<file path="src/rtl/dmem_arbiter_pkg.sv">
// Shared types and sizes for the data-memory arbiter.
package dmem_pkg;

    localparam int DATA_W = 32;
    localparam int ADDR_W = 32;
    localparam int DEPTH  = 256;
    localparam int NPORTS = 2;

    typedef enum logic {
        IDLE   = 1'b0,
        ACCESS = 1'b1
    } state_t;

    typedef logic port_t;

    // One latched memory transaction, captured at the arbitration edge
    typedef struct packed {
        logic              we;
        logic [ADDR_W-1:0] addr;
        logic [DATA_W-1:0] wdata;
        port_t             port;
    } txn_t;

endpackage

</file>
<file path="src/rtl/dmem_arbiter_if.sv">
// Bundle of both master ports plus the memory pins.
interface dmem_arbiter_if;
    import dmem_pkg::*;

    logic              m0_req;
    logic              m0_we;
    logic [ADDR_W-1:0] m0_addr;
    logic [DATA_W-1:0] m0_wdata;
    logic              m0_gnt;
    logic              m0_rvalid;
    logic [DATA_W-1:0] m0_rdata;
    logic              m0_err;

    logic              m1_req;
    logic              m1_we;
    logic [ADDR_W-1:0] m1_addr;
    logic [DATA_W-1:0] m1_wdata;
    logic              m1_gnt;
    logic              m1_rvalid;
    logic [DATA_W-1:0] m1_rdata;
    logic              m1_err;

    logic              mem_mw;
    logic              mem_mr;
    logic [ADDR_W-1:0] mem_a;
    logic [DATA_W-1:0] mem_wd;
    logic [DATA_W-1:0] mem_rd;

    // Arbiter side
    modport slave (
        input  m0_req, m0_we, m0_addr, m0_wdata,
        input  m1_req, m1_we, m1_addr, m1_wdata,
        output m0_gnt, m0_rvalid, m0_rdata, m0_err,
        output m1_gnt, m1_rvalid, m1_rdata, m1_err,
        output mem_mw, mem_mr, mem_a, mem_wd,
        input  mem_rd
    );

    // Masters and memory side
    modport master (
        output m0_req, m0_we, m0_addr, m0_wdata,
        output m1_req, m1_we, m1_addr, m1_wdata,
        input  m0_gnt, m0_rvalid, m0_rdata, m0_err,
        input  m1_gnt, m1_rvalid, m1_rdata, m1_err,
        input  mem_mw, mem_mr, mem_a, mem_wd,
        output mem_rd
    );

endinterface

</file>
<file path="src/rtl/dmem_arbiter_rr_arb2.sv">
// Combinational 2-way round-robin picker with a per-port mask.
module rr_arb2
    import dmem_pkg::*;
(
    input  logic [1:0] i_req,
    input  logic [1:0] i_mask,
    input  port_t      i_ptr,
    output logic       o_valid,
    output port_t      o_winner
);

    logic [1:0] w_elig;

    // Pointer only matters when both ports are eligible
    assign w_elig   = i_req & ~i_mask;
    assign o_valid  = |w_elig;
    assign o_winner = (&w_elig) ? i_ptr : w_elig[1];

endmodule

</file>
<file path="src/rtl/dmem_arbiter.sv">
// Shares one single-ported data memory between the CPU (port 0) and a
// DMA/debug master (port 1); one access per cycle, registered responses.
module dmem_arbiter
    import dmem_pkg::*;
(
    input  logic           clk,
    input  logic           rst_n,
    dmem_arbiter_if.slave  bus
);

    logic [NPORTS-1:0]             w_req;
    logic [NPORTS-1:0]             w_we;
    logic [NPORTS-1:0][ADDR_W-1:0] w_addr;
    logic [NPORTS-1:0][DATA_W-1:0] w_wdata;

    state_t r_state, w_state_nxt;
    txn_t   r_txn;
    port_t  r_ptr;

    logic [NPORTS-1:0] w_mask;
    logic              w_arb_valid;
    port_t             w_winner;
    logic              w_access;
    logic              w_in_range;
    logic [NPORTS-1:0] w_hit;

    logic [NPORTS-1:0]             r_rvalid;
    logic [NPORTS-1:0]             r_err;
    logic [NPORTS-1:0][DATA_W-1:0] r_rdata;

    assign w_req   = {bus.m1_req,   bus.m0_req};
    assign w_we    = {bus.m1_we,    bus.m0_we};
    assign w_addr  = {bus.m1_addr,  bus.m0_addr};
    assign w_wdata = {bus.m1_wdata, bus.m0_wdata};

    // Mask the port whose access is ending so it can drop req after gnt
    always_comb begin
        w_mask = '0;
        if (r_state == ACCESS) w_mask[r_txn.port] = 1'b1;
    end

    rr_arb2 u_arb (
        .i_req    (w_req),
        .i_mask   (w_mask),
        .i_ptr    (r_ptr),
        .o_valid  (w_arb_valid),
        .o_winner (w_winner)
    );

    // State register
    always_ff @(posedge clk or negedge rst_n) begin
        if (!rst_n) r_state <= IDLE;
        else        r_state <= w_state_nxt;
    end

    // Next state and memory-side outputs; the latched transaction owns ACCESS
    always_comb begin
        w_state_nxt = IDLE;
        w_access    = 1'b0;
        w_in_range  = 1'b0;
        w_hit       = '0;
        if (w_arb_valid) w_state_nxt = ACCESS;
        if (r_state == ACCESS) begin
            w_access   = 1'b1;
            w_in_range = (r_txn.addr < ADDR_W'(DEPTH));
            w_hit[r_txn.port] = 1'b1;
        end
    end

    assign bus.mem_mw = w_access &  r_txn.we & w_in_range;
    assign bus.mem_mr = w_access & ~r_txn.we & w_in_range;
    assign bus.mem_a  = w_access ? r_txn.addr  : '0;
    assign bus.mem_wd = w_access ? r_txn.wdata : '0;

    // Request latch and round-robin pointer, updated on every arbitration win
    always_ff @(posedge clk or negedge rst_n) begin
        if (!rst_n) begin
            r_txn <= '0;
            r_ptr <= 1'b0;
        end else if (w_arb_valid) begin
            r_txn.we    <= w_we[w_winner];
            r_txn.addr  <= w_addr[w_winner];
            r_txn.wdata <= w_wdata[w_winner];
            r_txn.port  <= w_winner;
            r_ptr       <= ~w_winner;
        end
    end

    // Per-port response registers: one-cycle rvalid/err, rdata held
    always_ff @(posedge clk or negedge rst_n) begin
        if (!rst_n) begin
            r_rvalid <= '0;
            r_err    <= '0;
            r_rdata  <= '0;
        end else begin
            for (int p = 0; p < NPORTS; p++) begin
                r_rvalid[p] <= w_hit[p];
                r_err[p]    <= w_hit[p] & ~w_in_range;
                if (w_hit[p]) begin
                    if (!w_in_range)    r_rdata[p] <= '0;
                    else if (!r_txn.we) r_rdata[p] <= bus.mem_rd;
                end
            end
        end
    end

    assign bus.m0_gnt    = w_hit[0];
    assign bus.m1_gnt    = w_hit[1];
    assign bus.m0_rvalid = r_rvalid[0];
    assign bus.m1_rvalid = r_rvalid[1];
    assign bus.m0_err    = r_err[0];
    assign bus.m1_err    = r_err[1];
    assign bus.m0_rdata  = r_rdata[0];
    assign bus.m1_rdata  = r_rdata[1];

endmodule

</file>
<file path="src/flat_wrapper.sv">
// flat-port wrapper written by rule: the top's interface ports become plain ports
module dmem_arbiter_flat import dmem_pkg::*;
  (clk, rst_n, bus_m0_req, bus_m0_we, bus_m0_addr, bus_m0_wdata, bus_m1_req, bus_m1_we, bus_m1_addr, bus_m1_wdata, bus_m0_gnt, bus_m0_rvalid, bus_m0_rdata, bus_m0_err, bus_m1_gnt, bus_m1_rvalid, bus_m1_rdata, bus_m1_err, bus_mem_mw, bus_mem_mr, bus_mem_a, bus_mem_wd, bus_mem_rd);
  dmem_arbiter_if bus_i ();
  input  logic clk;
  input  logic rst_n;
  input wire logic [$bits(bus_i.m0_req)-1:0] bus_m0_req;
  input wire logic [$bits(bus_i.m0_we)-1:0] bus_m0_we;
  input wire logic [$bits(bus_i.m0_addr)-1:0] bus_m0_addr;
  input wire logic [$bits(bus_i.m0_wdata)-1:0] bus_m0_wdata;
  input wire logic [$bits(bus_i.m1_req)-1:0] bus_m1_req;
  input wire logic [$bits(bus_i.m1_we)-1:0] bus_m1_we;
  input wire logic [$bits(bus_i.m1_addr)-1:0] bus_m1_addr;
  input wire logic [$bits(bus_i.m1_wdata)-1:0] bus_m1_wdata;
  output wire logic [$bits(bus_i.m0_gnt)-1:0] bus_m0_gnt;
  output wire logic [$bits(bus_i.m0_rvalid)-1:0] bus_m0_rvalid;
  output wire logic [$bits(bus_i.m0_rdata)-1:0] bus_m0_rdata;
  output wire logic [$bits(bus_i.m0_err)-1:0] bus_m0_err;
  output wire logic [$bits(bus_i.m1_gnt)-1:0] bus_m1_gnt;
  output wire logic [$bits(bus_i.m1_rvalid)-1:0] bus_m1_rvalid;
  output wire logic [$bits(bus_i.m1_rdata)-1:0] bus_m1_rdata;
  output wire logic [$bits(bus_i.m1_err)-1:0] bus_m1_err;
  output wire logic [$bits(bus_i.mem_mw)-1:0] bus_mem_mw;
  output wire logic [$bits(bus_i.mem_mr)-1:0] bus_mem_mr;
  output wire logic [$bits(bus_i.mem_a)-1:0] bus_mem_a;
  output wire logic [$bits(bus_i.mem_wd)-1:0] bus_mem_wd;
  input wire logic [$bits(bus_i.mem_rd)-1:0] bus_mem_rd;
  assign bus_i.m0_req = bus_m0_req;
  assign bus_i.m0_we = bus_m0_we;
  assign bus_i.m0_addr = bus_m0_addr;
  assign bus_i.m0_wdata = bus_m0_wdata;
  assign bus_i.m1_req = bus_m1_req;
  assign bus_i.m1_we = bus_m1_we;
  assign bus_i.m1_addr = bus_m1_addr;
  assign bus_i.m1_wdata = bus_m1_wdata;
  assign bus_m0_gnt = bus_i.m0_gnt;
  assign bus_m0_rvalid = bus_i.m0_rvalid;
  assign bus_m0_rdata = bus_i.m0_rdata;
  assign bus_m0_err = bus_i.m0_err;
  assign bus_m1_gnt = bus_i.m1_gnt;
  assign bus_m1_rvalid = bus_i.m1_rvalid;
  assign bus_m1_rdata = bus_i.m1_rdata;
  assign bus_m1_err = bus_i.m1_err;
  assign bus_mem_mw = bus_i.mem_mw;
  assign bus_mem_mr = bus_i.mem_mr;
  assign bus_mem_a = bus_i.mem_a;
  assign bus_mem_wd = bus_i.mem_wd;
  assign bus_i.mem_rd = bus_mem_rd;
  dmem_arbiter u_core (.clk(clk), .rst_n(rst_n), .bus(bus_i));
endmodule
</file>
<file path="config.mk">
export PLATFORM = ihp-sg13g2
export DESIGN_NAME = dmem_arbiter_flat
export DESIGN_NICKNAME = d
export VERILOG_FILES = /design/src/rtl/dmem_arbiter_pkg.sv /design/src/rtl/dmem_arbiter_if.sv /design/src/rtl/dmem_arbiter_rr_arb2.sv /design/src/rtl/dmem_arbiter.sv /design/src/flat_wrapper.sv
export SDC_FILE = /design/constraint.sdc
export NUM_CORES = 1
export LEC_CHECK = 0
export ABC_CLOCK_PERIOD_IN_PS = 1700
export BUFFER_PORTS_ARGS = -buffer_cell sg13g2_buf_2
export CORE_UTILIZATION = 52
export DETAILED_ROUTE_END_ITERATION = 10
export HOLD_SLACK_MARGIN = 0.1
export PLACE_DENSITY = 0.79
export SYNTH_ARGS = -nofsm -noshare
export SYNTH_HDL_FRONTEND = slang
export SYNTH_SLANG_ARGS = --single-unit
</file>
<file path="constraint.sdc">
create_clock -name clk -period 1.7 [get_ports clk]
set_clock_uncertainty 0.05 [all_clocks]
set_input_delay 0.17 -clock clk [delete_from_list [all_inputs] [get_ports clk]]
set_output_delay 0.17 -clock clk [all_outputs]
set_load 0.005 [all_outputs]
</file>
==> results.json, run 1 <==
{
  "outcome": "finished with violations",
  "violations": "max-fanout violations, negative setup slack",
  "synth_area_mm2": 0.0143,
  "antenna_found_initial": 0,
  "syn_inst": 895,
  "relSlewSlack_pct": 82.5,
  "tightest_slew_ns": 0.439,
  "grt-ovfl-total": 0,
  "die_h_um": 201,
  "setup_viol": 4,
  "cp-end-kind": "flip-flop",
  "dp_hpwl_um": 31000,
  "grt_util_all_layers_pct": 16.8,
  "wire_per_inst_um": 35.5,
  "gp_congestion": 0.637,
  "drv_slew": 0,
  "synth_fp_nets": 1061,
  "postRouteAntennaNets": 0,
  "worst_setup_path_start_kind": "input pin",
  "floorplan.initialDensity_pct": 53.2,
  "p_seq_share_pct": 44.9,
  "setup.worst_path.class": "input pin to flip-flop",
  "clk_pin_slew_worst_paths_ns": 0.03,
  "numClockSinks": 136,
  "cts_made_buffers": 49,
  "internal_power_w": 0.00868,
  "grt_pass1_wl_um": 75700,
  "synth_area_per_cell_um2": 16.0,
  "pwr_density_cell_mw_per_mm2": 529,
  "leakage_nw": 560,
  "grt_max_degree": 17,
  "drt_wl_total_um": 54200,
  "yosysWarnings": 1,
  "dr.pass1.iters": 5,
  "cts_buffer_depth": 3,
  "ys_seq_elements": 136,
  "die_x_um": 201,
  "switching_share_pct": 24.4,
  "finalPower_w": 0.0115,
  "post-route-min-period_ns": 1.72,
  "drc": 0,
  "metal4WireLength_um": 7180,
  "synth_cell_type_count": 27,
  "drt-metal2-wl_um": 23800,
  "arrival_ns": 1.92,
  "fanout_violations": 1,
  "h-tree-depth": 5,
  "cap_viol_max_count": 0,
  "dr_wl_metal3_um": 23000,
  "io_pins": 302,
  "area_growth_pct": 51.9,
  "die_area_mm2": 0.0403,
  "p_clk_share_pct": 35.6,
  "drt_iter0_drc": 1340,
  "finalHoldViolations": 0,
  "final.setup.worst_slack_ns": -0.0179,
  "num_rows": 43,
  "ys_seq_area_share_pct": 46.7,
  "switching_power_w": 0.00280,
  "first_global_vias": 9964,
  "finalSetupTns_ns": -0.0509,
  "tritoncts": "built",
  "diodes": 0,
  "layout_common_cells": "buf_2 (337), dlygate4sd3_1 (163), buf_1 (159)",
  "vias": 10400,
  "tap_cells": 0,
  "fmax_mhz": 582,
  "io_buffers": 301,
  "combPwrFrac_pct": 19.5,
  "period_share_pct": 101,
  "dp.cells": 1289,
  "worst_ir_drop_vdd_v": 0.00753,
  "viasPerCell": 6.82,
  "critPathRequiredTime_ns": 1.90,
  "root_buffer": "buf_8",
  "r2r_cells": 8,
  "drive_above_1_share_pct": 26.9,
  "cp_max_fo": 6,
  "nets": 1685,
  "hold_path_class": "input pin to async pin",
  "clock_latency_ns": 0.38,
  "core-area_mm2": 0.0268,
  "final_cells": 1525,
  "layout_commonest_cell": "buf_2",
  "fin_util_pct": 80.8
}
## critical path, stage by stage
cell and delay [ns]:
dlygate4sd3_1 0.38, buf_2 0.12, nor2b_1 0.09, a221oi_1 0.19
buf_4 0.18, buf_1 0.10, buf_1 0.15, a22oi_1 0.10
o21ai_1 0.06, dlygate4sd3_1 0.38
## state kept, by name (all words and copies together) (netlist names)
register and cells:
u_core.r_err 2, u_core.r_rvalid 2, u_core.bus.m0_rdata 32, u_core.r_txn 66, u_core.r_state 1, u_core.bus.m1_rdata 32
u_core.r_ptr 1
## path summary, 6_finish.rpt
kind                                              from                endpoint  slack (ns)
worst max register to register          u_core.r_state        u_core.r_txn[22]        0.05
min in group clk                u_core.bus.m1_rdata[7]  u_core.bus.m1_rdata[7]        0.27
worst min register to register  u_core.bus.m1_rdata[7]  u_core.bus.m1_rdata[7]        0.27
worst max-delay path                        bus_m0_req        u_core.r_txn[22]       -0.02
max in group asynchronous                        rst_n        u_core.r_txn[32]        0.96
worst min-delay path                             rst_n        u_core.r_txn[15]        0.17
## cell type report
type                            instances  area (µm²)
Clock inverter                          8        43.5
Inverter                               70         381
Fill cell                             949        5140
Clock buffer                           49        1500
Timing Repair Buffer                  675        7190
Multi-Input combinational cell        587        5910
Sequential cell                       136        6670
## per-stage QoR
| stage | cell area [µm²] | hold slack, ns | worst slack [ns] |
|---|---|---|---|
| after floorplan | 14300 | 0.217 | 0.486 |
| after global placement | 17300 | 0.238 | 0.188 |
| after detailed placement | 17300 | 0.241 | 0.138 |
| after CTS | 21500 | 0.153 | 0.0188 |
| after global routing | 21700 | 0.156 | -0.0499 |
| final | 21700 | 0.167 | -0.0179 |
## Yosys cell counts (all sizes together)
library cell  count  area share, %
nand4           130            9.9
nand2b            1           0.10
or2               4           0.25
nor4             10           0.91
nor2              5           0.28
and3             64            5.7
or4               1           0.10
inv              70            2.7
nor3              4           0.25
a221oi            1           0.10
and2             66            4.2
o21ai            63            4.0
mux2              7           0.89
a21oi             1          0.064
or3               1           0.10
a22oi            62            4.7
and4              1           0.10
nor2b            34            2.2
nand3            66            4.2
buf             102            9.3
nand2            66            3.4
dfrbpq          136             47
## per-layer routing
layer	track usage, %	vias to the layer above	part of all wire [%]
Metal5	0	-	0.28
Metal1	-	4558	-
Metal2	40.3	4876	44
Metal3	25.5	924	42
Metal4	3.03	47	13
## logic make-up after synthesis
kind of cell           share of synthesized area [%]
muxes                                          0.889
and+or+nand+nor                                 31.6
AOI/OAI and AO/OA                               8.88
buffers and inverters                           12.0
DFF                                             46.7
## power groups by stage
stage               clock network, W  registers, W  logic (W)
CTS                          0.00399       0.00509    0.00195
finish                       0.00409       0.00516    0.00224
global placement                   0       0.00511    0.00163
floorplan                          0       0.00501   0.000953
global route                 0.00423       0.00518    0.00237
detailed placement                 0       0.00510    0.00167
## timing repair
action,in CTS,in global routing
pin swaps,0,4
gates resized for setup,4,17
hold endpoints to repair,130,1
setup buffers,0,16
endpoints found under the setup margin,16,29
gates cloned,0,0
hold buffers,163,1
Note: power is estimated with default switching activity, not from simulation.
==> inputs of run 2 (changes only) <==
--- a/config.mk
+++ b/config.mk
@@ -5,12 +5,13 @@
 export SDC_FILE = /design/constraint.sdc
 export NUM_CORES = 1
 export LEC_CHECK = 0
+export ABC_AREA = 1
 export ABC_CLOCK_PERIOD_IN_PS = 1700
 export BUFFER_PORTS_ARGS = -buffer_cell sg13g2_buf_2
-export CORE_UTILIZATION = 52
+export CORE_UTILIZATION = 50
 export DETAILED_ROUTE_END_ITERATION = 10
 export HOLD_SLACK_MARGIN = 0.1
-export PLACE_DENSITY = 0.79
+export PLACE_DENSITY = 0.8
 export SYNTH_ARGS = -nofsm -noshare
 export SYNTH_HDL_FRONTEND = slang
 export SYNTH_SLANG_ARGS = --single-unit
==> run 2 against run 1 <==
The flow finishes with violations (max-fanout violations). Via count decreased by 16%. Critical path depth rose by 1. Global-route usage fell by 0.44 points. Sequential share of layout area is 3.4 points higher. Clock power shrank 1%. Critical endpoint is now u_core.r_txn[17]. Highest routed layer unchanged.
==> results.json, run 2 <==
{
  "tightest_slew_ns": 0.250,
  "tritoncts": "built",
  "yosysTopAreaCellShare_pct": 54.9,
  "largest_reg_flops": 66,
  "period_share_pct": 99.6,
  "synth_cell_type_count": 20,
  "internal_power_w": 0.00924,
  "tap_cells": 0,
  "yosysWarnings": 1,
  "cp_top_family": "buffers and inverters",
  "post-route-min-period_ns": 1.69,
  "viasPerCell": 6.14,
  "wire_per_inst_um": 32.3,
  "fanout_violations": 1,
  "postRouteAntennaNets": 0,
  "layout_commonest_cell": "nand2_1",
  "finalHoldViolations": 0,
  "cts_buffer_depth": 3,
  "antenna_found_initial": 1,
  "cts_made_buffers": 49,
  "syn_inst": 827,
  "nFillCells": 682,
  "violations": "max-fanout violations",
  "worst_setup_path_start_kind": "flip-flop",
  "cp-end-kind": "flip-flop",
  "combPwrFrac_pct": 23.4,
  "p_seq_share_pct": 43.9,
  "ys_seq_area_share_pct": 54.9,
  "drive_above_1_share_pct": 27.9,
  "critPathBufInv": 5,
  "layout_common_cells": "nand2_1 (391), buf_2 (327), dlygate4sd3_1 (165)",
  "worst_ir_drop_vdd_v": 0.0194,
  "hold_path_class": "input pin to async pin",
  "synth_area_mm2": 0.0121,
  "pwr_density_cell_mw_per_mm2": 632,
  "synth_area_per_cell_um2": 14.7,
  "area_growth_pct": 60.9,
  "drc": 0,
  "cp_max_fo": 7,
  "synth_commonest_cells": "nand2_1 (393), dfrbpq_1 (136), inv_1 (74)",
  "slowest_delay_ns": 0.39,
  "slowest_stage": "dlygate4sd3_1",
  "core-area_mm2": 0.0235,
  "grt_util_all_layers_pct": 16.3,
  "grt_pass1_wl_um": 66400,
  "ys.flop_type": "dfrbpq_1",
  "clock_latency_ns": 0.37,
  "die_area_mm2": 0.0364,
  "die_x_um": 191,
  "first_global_vias": 8620,
  "cp_common_cell": "nand2_2",
  "nets": 1577,
  "drt_wl_total_um": 45800,
  "seqCellArea_mm2": 0.00666,
  "dr.pass1.iters": 5,
  "fmax_mhz": 590,
  "clk_pin_slew_worst_paths_ns": 0.03,
  "die_h_um": 191,
  "leakage_nw": 485,
  "drv_slew": 0,
  "root_buffer": "buf_8",
  "h-tree-depth": 5,
  "io_buffers": 301,
  "setup_viol": 0,
  "crit_chain": "inv_1, nand2_2, nand3b_1, nand2_2, inv_4, nor2_2, buf_4, buf_1, nand2_1, nand3_1, dlygate4sd3_1",
  "drt_iter0_drc": 950,
  "critPathRequiredTime_ns": 1.89,
  "floorplan.initialDensity_pct": 51.6,
  "cap_viol_max_count": 0,
  "grt_max_degree": 17,
  "synth_fp_nets": 993,
  "switching_power_w": 0.00312,
  "vias": 8711,
  "gp_congestion": 0.626,
  "relSlewSlack_pct": 90.0,
  "arrival_ns": 1.89,
  "dp_hpwl_um": 25900,
  "grt-ovfl-total": 0,
  "p_clk_share_pct": 32.7,
  "dpl_worst_slack_ns": 0.267,
  "numClockSinks": 136,
  "yosys.area.top_type": "dfrbpq_1",
  "final.setup.worst_slack_ns": 0.00634,
  "synth.most_common_cell": "nand2_1",
  "ys_seq_elements": 136,
  "switching_share_pct": 25.2,
  "top_register": "u_core.r_txn",
  "synth.area.top_cells": "dfrbpq_1 (55%), nand2_1 (23%), nand4_1 (5.7%), nand3_1 (4.8%), inv_1 (3.3%)",
  "multi_input_area_mm2": 0.00449,
  "io_pins": 302,
  "finalSetupTns_ns": 0,
  "outcome": "finished with violations",
  "num_rows": 40,
  "setup.worst_path.class": "flip-flop to flip-flop"
}
[run 2: cell types whose count changed after synthesis, sizes merged, moves of 7 or more]
cell   before  now
and3       64    0
nand4     130   64
nor2b      34    1
mux2        7    0
and2       66    0
nor2        5   22
buf       102   55
a22oi      62    3
nand2      66  398
nor4       10    0
o21ai      63    1
[run 2: kinds of logic (layout without fill, tap and decap cells)]
family / Yosys count / count (layout) / synth area share, %
simple gates: 552 / 552 / 36.2
buf+inv: 131 / 721 / 8.31
compound gates: 8 / 8 / 0.671
flops: 136 / 136 / 54.9
other cells: 0 / 1 / 0
[run 2: timing repair]
| action | 4_1_cts | 5_1_grt |
|---|---|---|
| pin swaps | 0 | 1 |
| endpoints found under the hold margin | 131 | 0 |
| resized for setup | 2 | 30 |
| setup buffers | 0 | 4 |
| setup endpoints to repair | 8 | 59 |
| hold buffers | 165 | 0 |
[run 2: routing by layer]
layer	vias up	routed length [µm]	GRT usage, %	share of wire (%)
Metal1	3907	-	-	-
Metal2	4102	21100	40.1	46
Metal3	694	19000	23.7	41
Metal4	8	5680	3.58	12
Metal5	-	46	0	0.10
[run 2: power by group through the flow]
stage / registers (W) / logic [W] / clock network [W]
after detailed placement: 0.00538 / 0.00202 / 0
after CTS: 0.00536 / 0.00253 / 0.00398
after global routing: 0.00546 / 0.00308 / 0.00421
final: 0.00542 / 0.00289 / 0.00404
after global placement: 0.00538 / 0.00198 / 0
after floorplan: 0.00529 / 0.00112 / 0
[run 2: through the flow]
| step | hold WS [ns] | power [W] | instance area [µm²] | instances | utilization (%) |
|---|---|---|---|---|---|
| final | 0.195 | 0.0124 | 19500 | 1418 | 83.1 |
| after global routing | 0.190 | 0.0128 | 19500 | 1418 | 83.1 |
| after CTS | 0.189 | 0.0119 | 19400 | 1413 | 82.6 |
| after detailed placement | 0.228 | 0.00741 | 15200 | 1191 | 64.5 |
| after global placement | 0.224 | 0.00736 | 15200 | 1190 | 64.5 |
| after floorplan | 0.194 | 0.00641 | 12100 | 827 | - |
[run 2: final timing paths]
check | slack [ns] | start | end | cells after the start
worst min register to register | 0.23 | u_core.bus.m0_rdata[4] | u_core.bus.m0_rdata[4] | 2
max in group asynchronous | 0.98 | rst_n | u_core.r_txn[51] | 4
min in group clk | 0.23 | u_core.bus.m0_rdata[4] | u_core.bus.m0_rdata[4] | 2
worst min-delay path | 0.19 | rst_n | u_core.bus.m0_rdata[25] | 2
worst max-delay path | 0.006 | u_core.r_txn[0] | u_core.r_txn[17] | 11
worst max register to register | 0.006 | u_core.r_txn[0] | u_core.r_txn[17] | 11
[run 2: final cells by class]
| cell class | count | share of cell area (%) |
|---|---|---|
| Inverter | 76 | 2.17 |
| Sequential cell | 136 | 34.1 |
| Clock inverter | 8 | 0.223 |
| Multi-Input combinational cell | 560 | 23.0 |
| Clock buffer | 49 | 7.70 |
| Antenna cell | 1 | 0.0279 |
| Timing Repair Buffer | 588 | 32.8 |
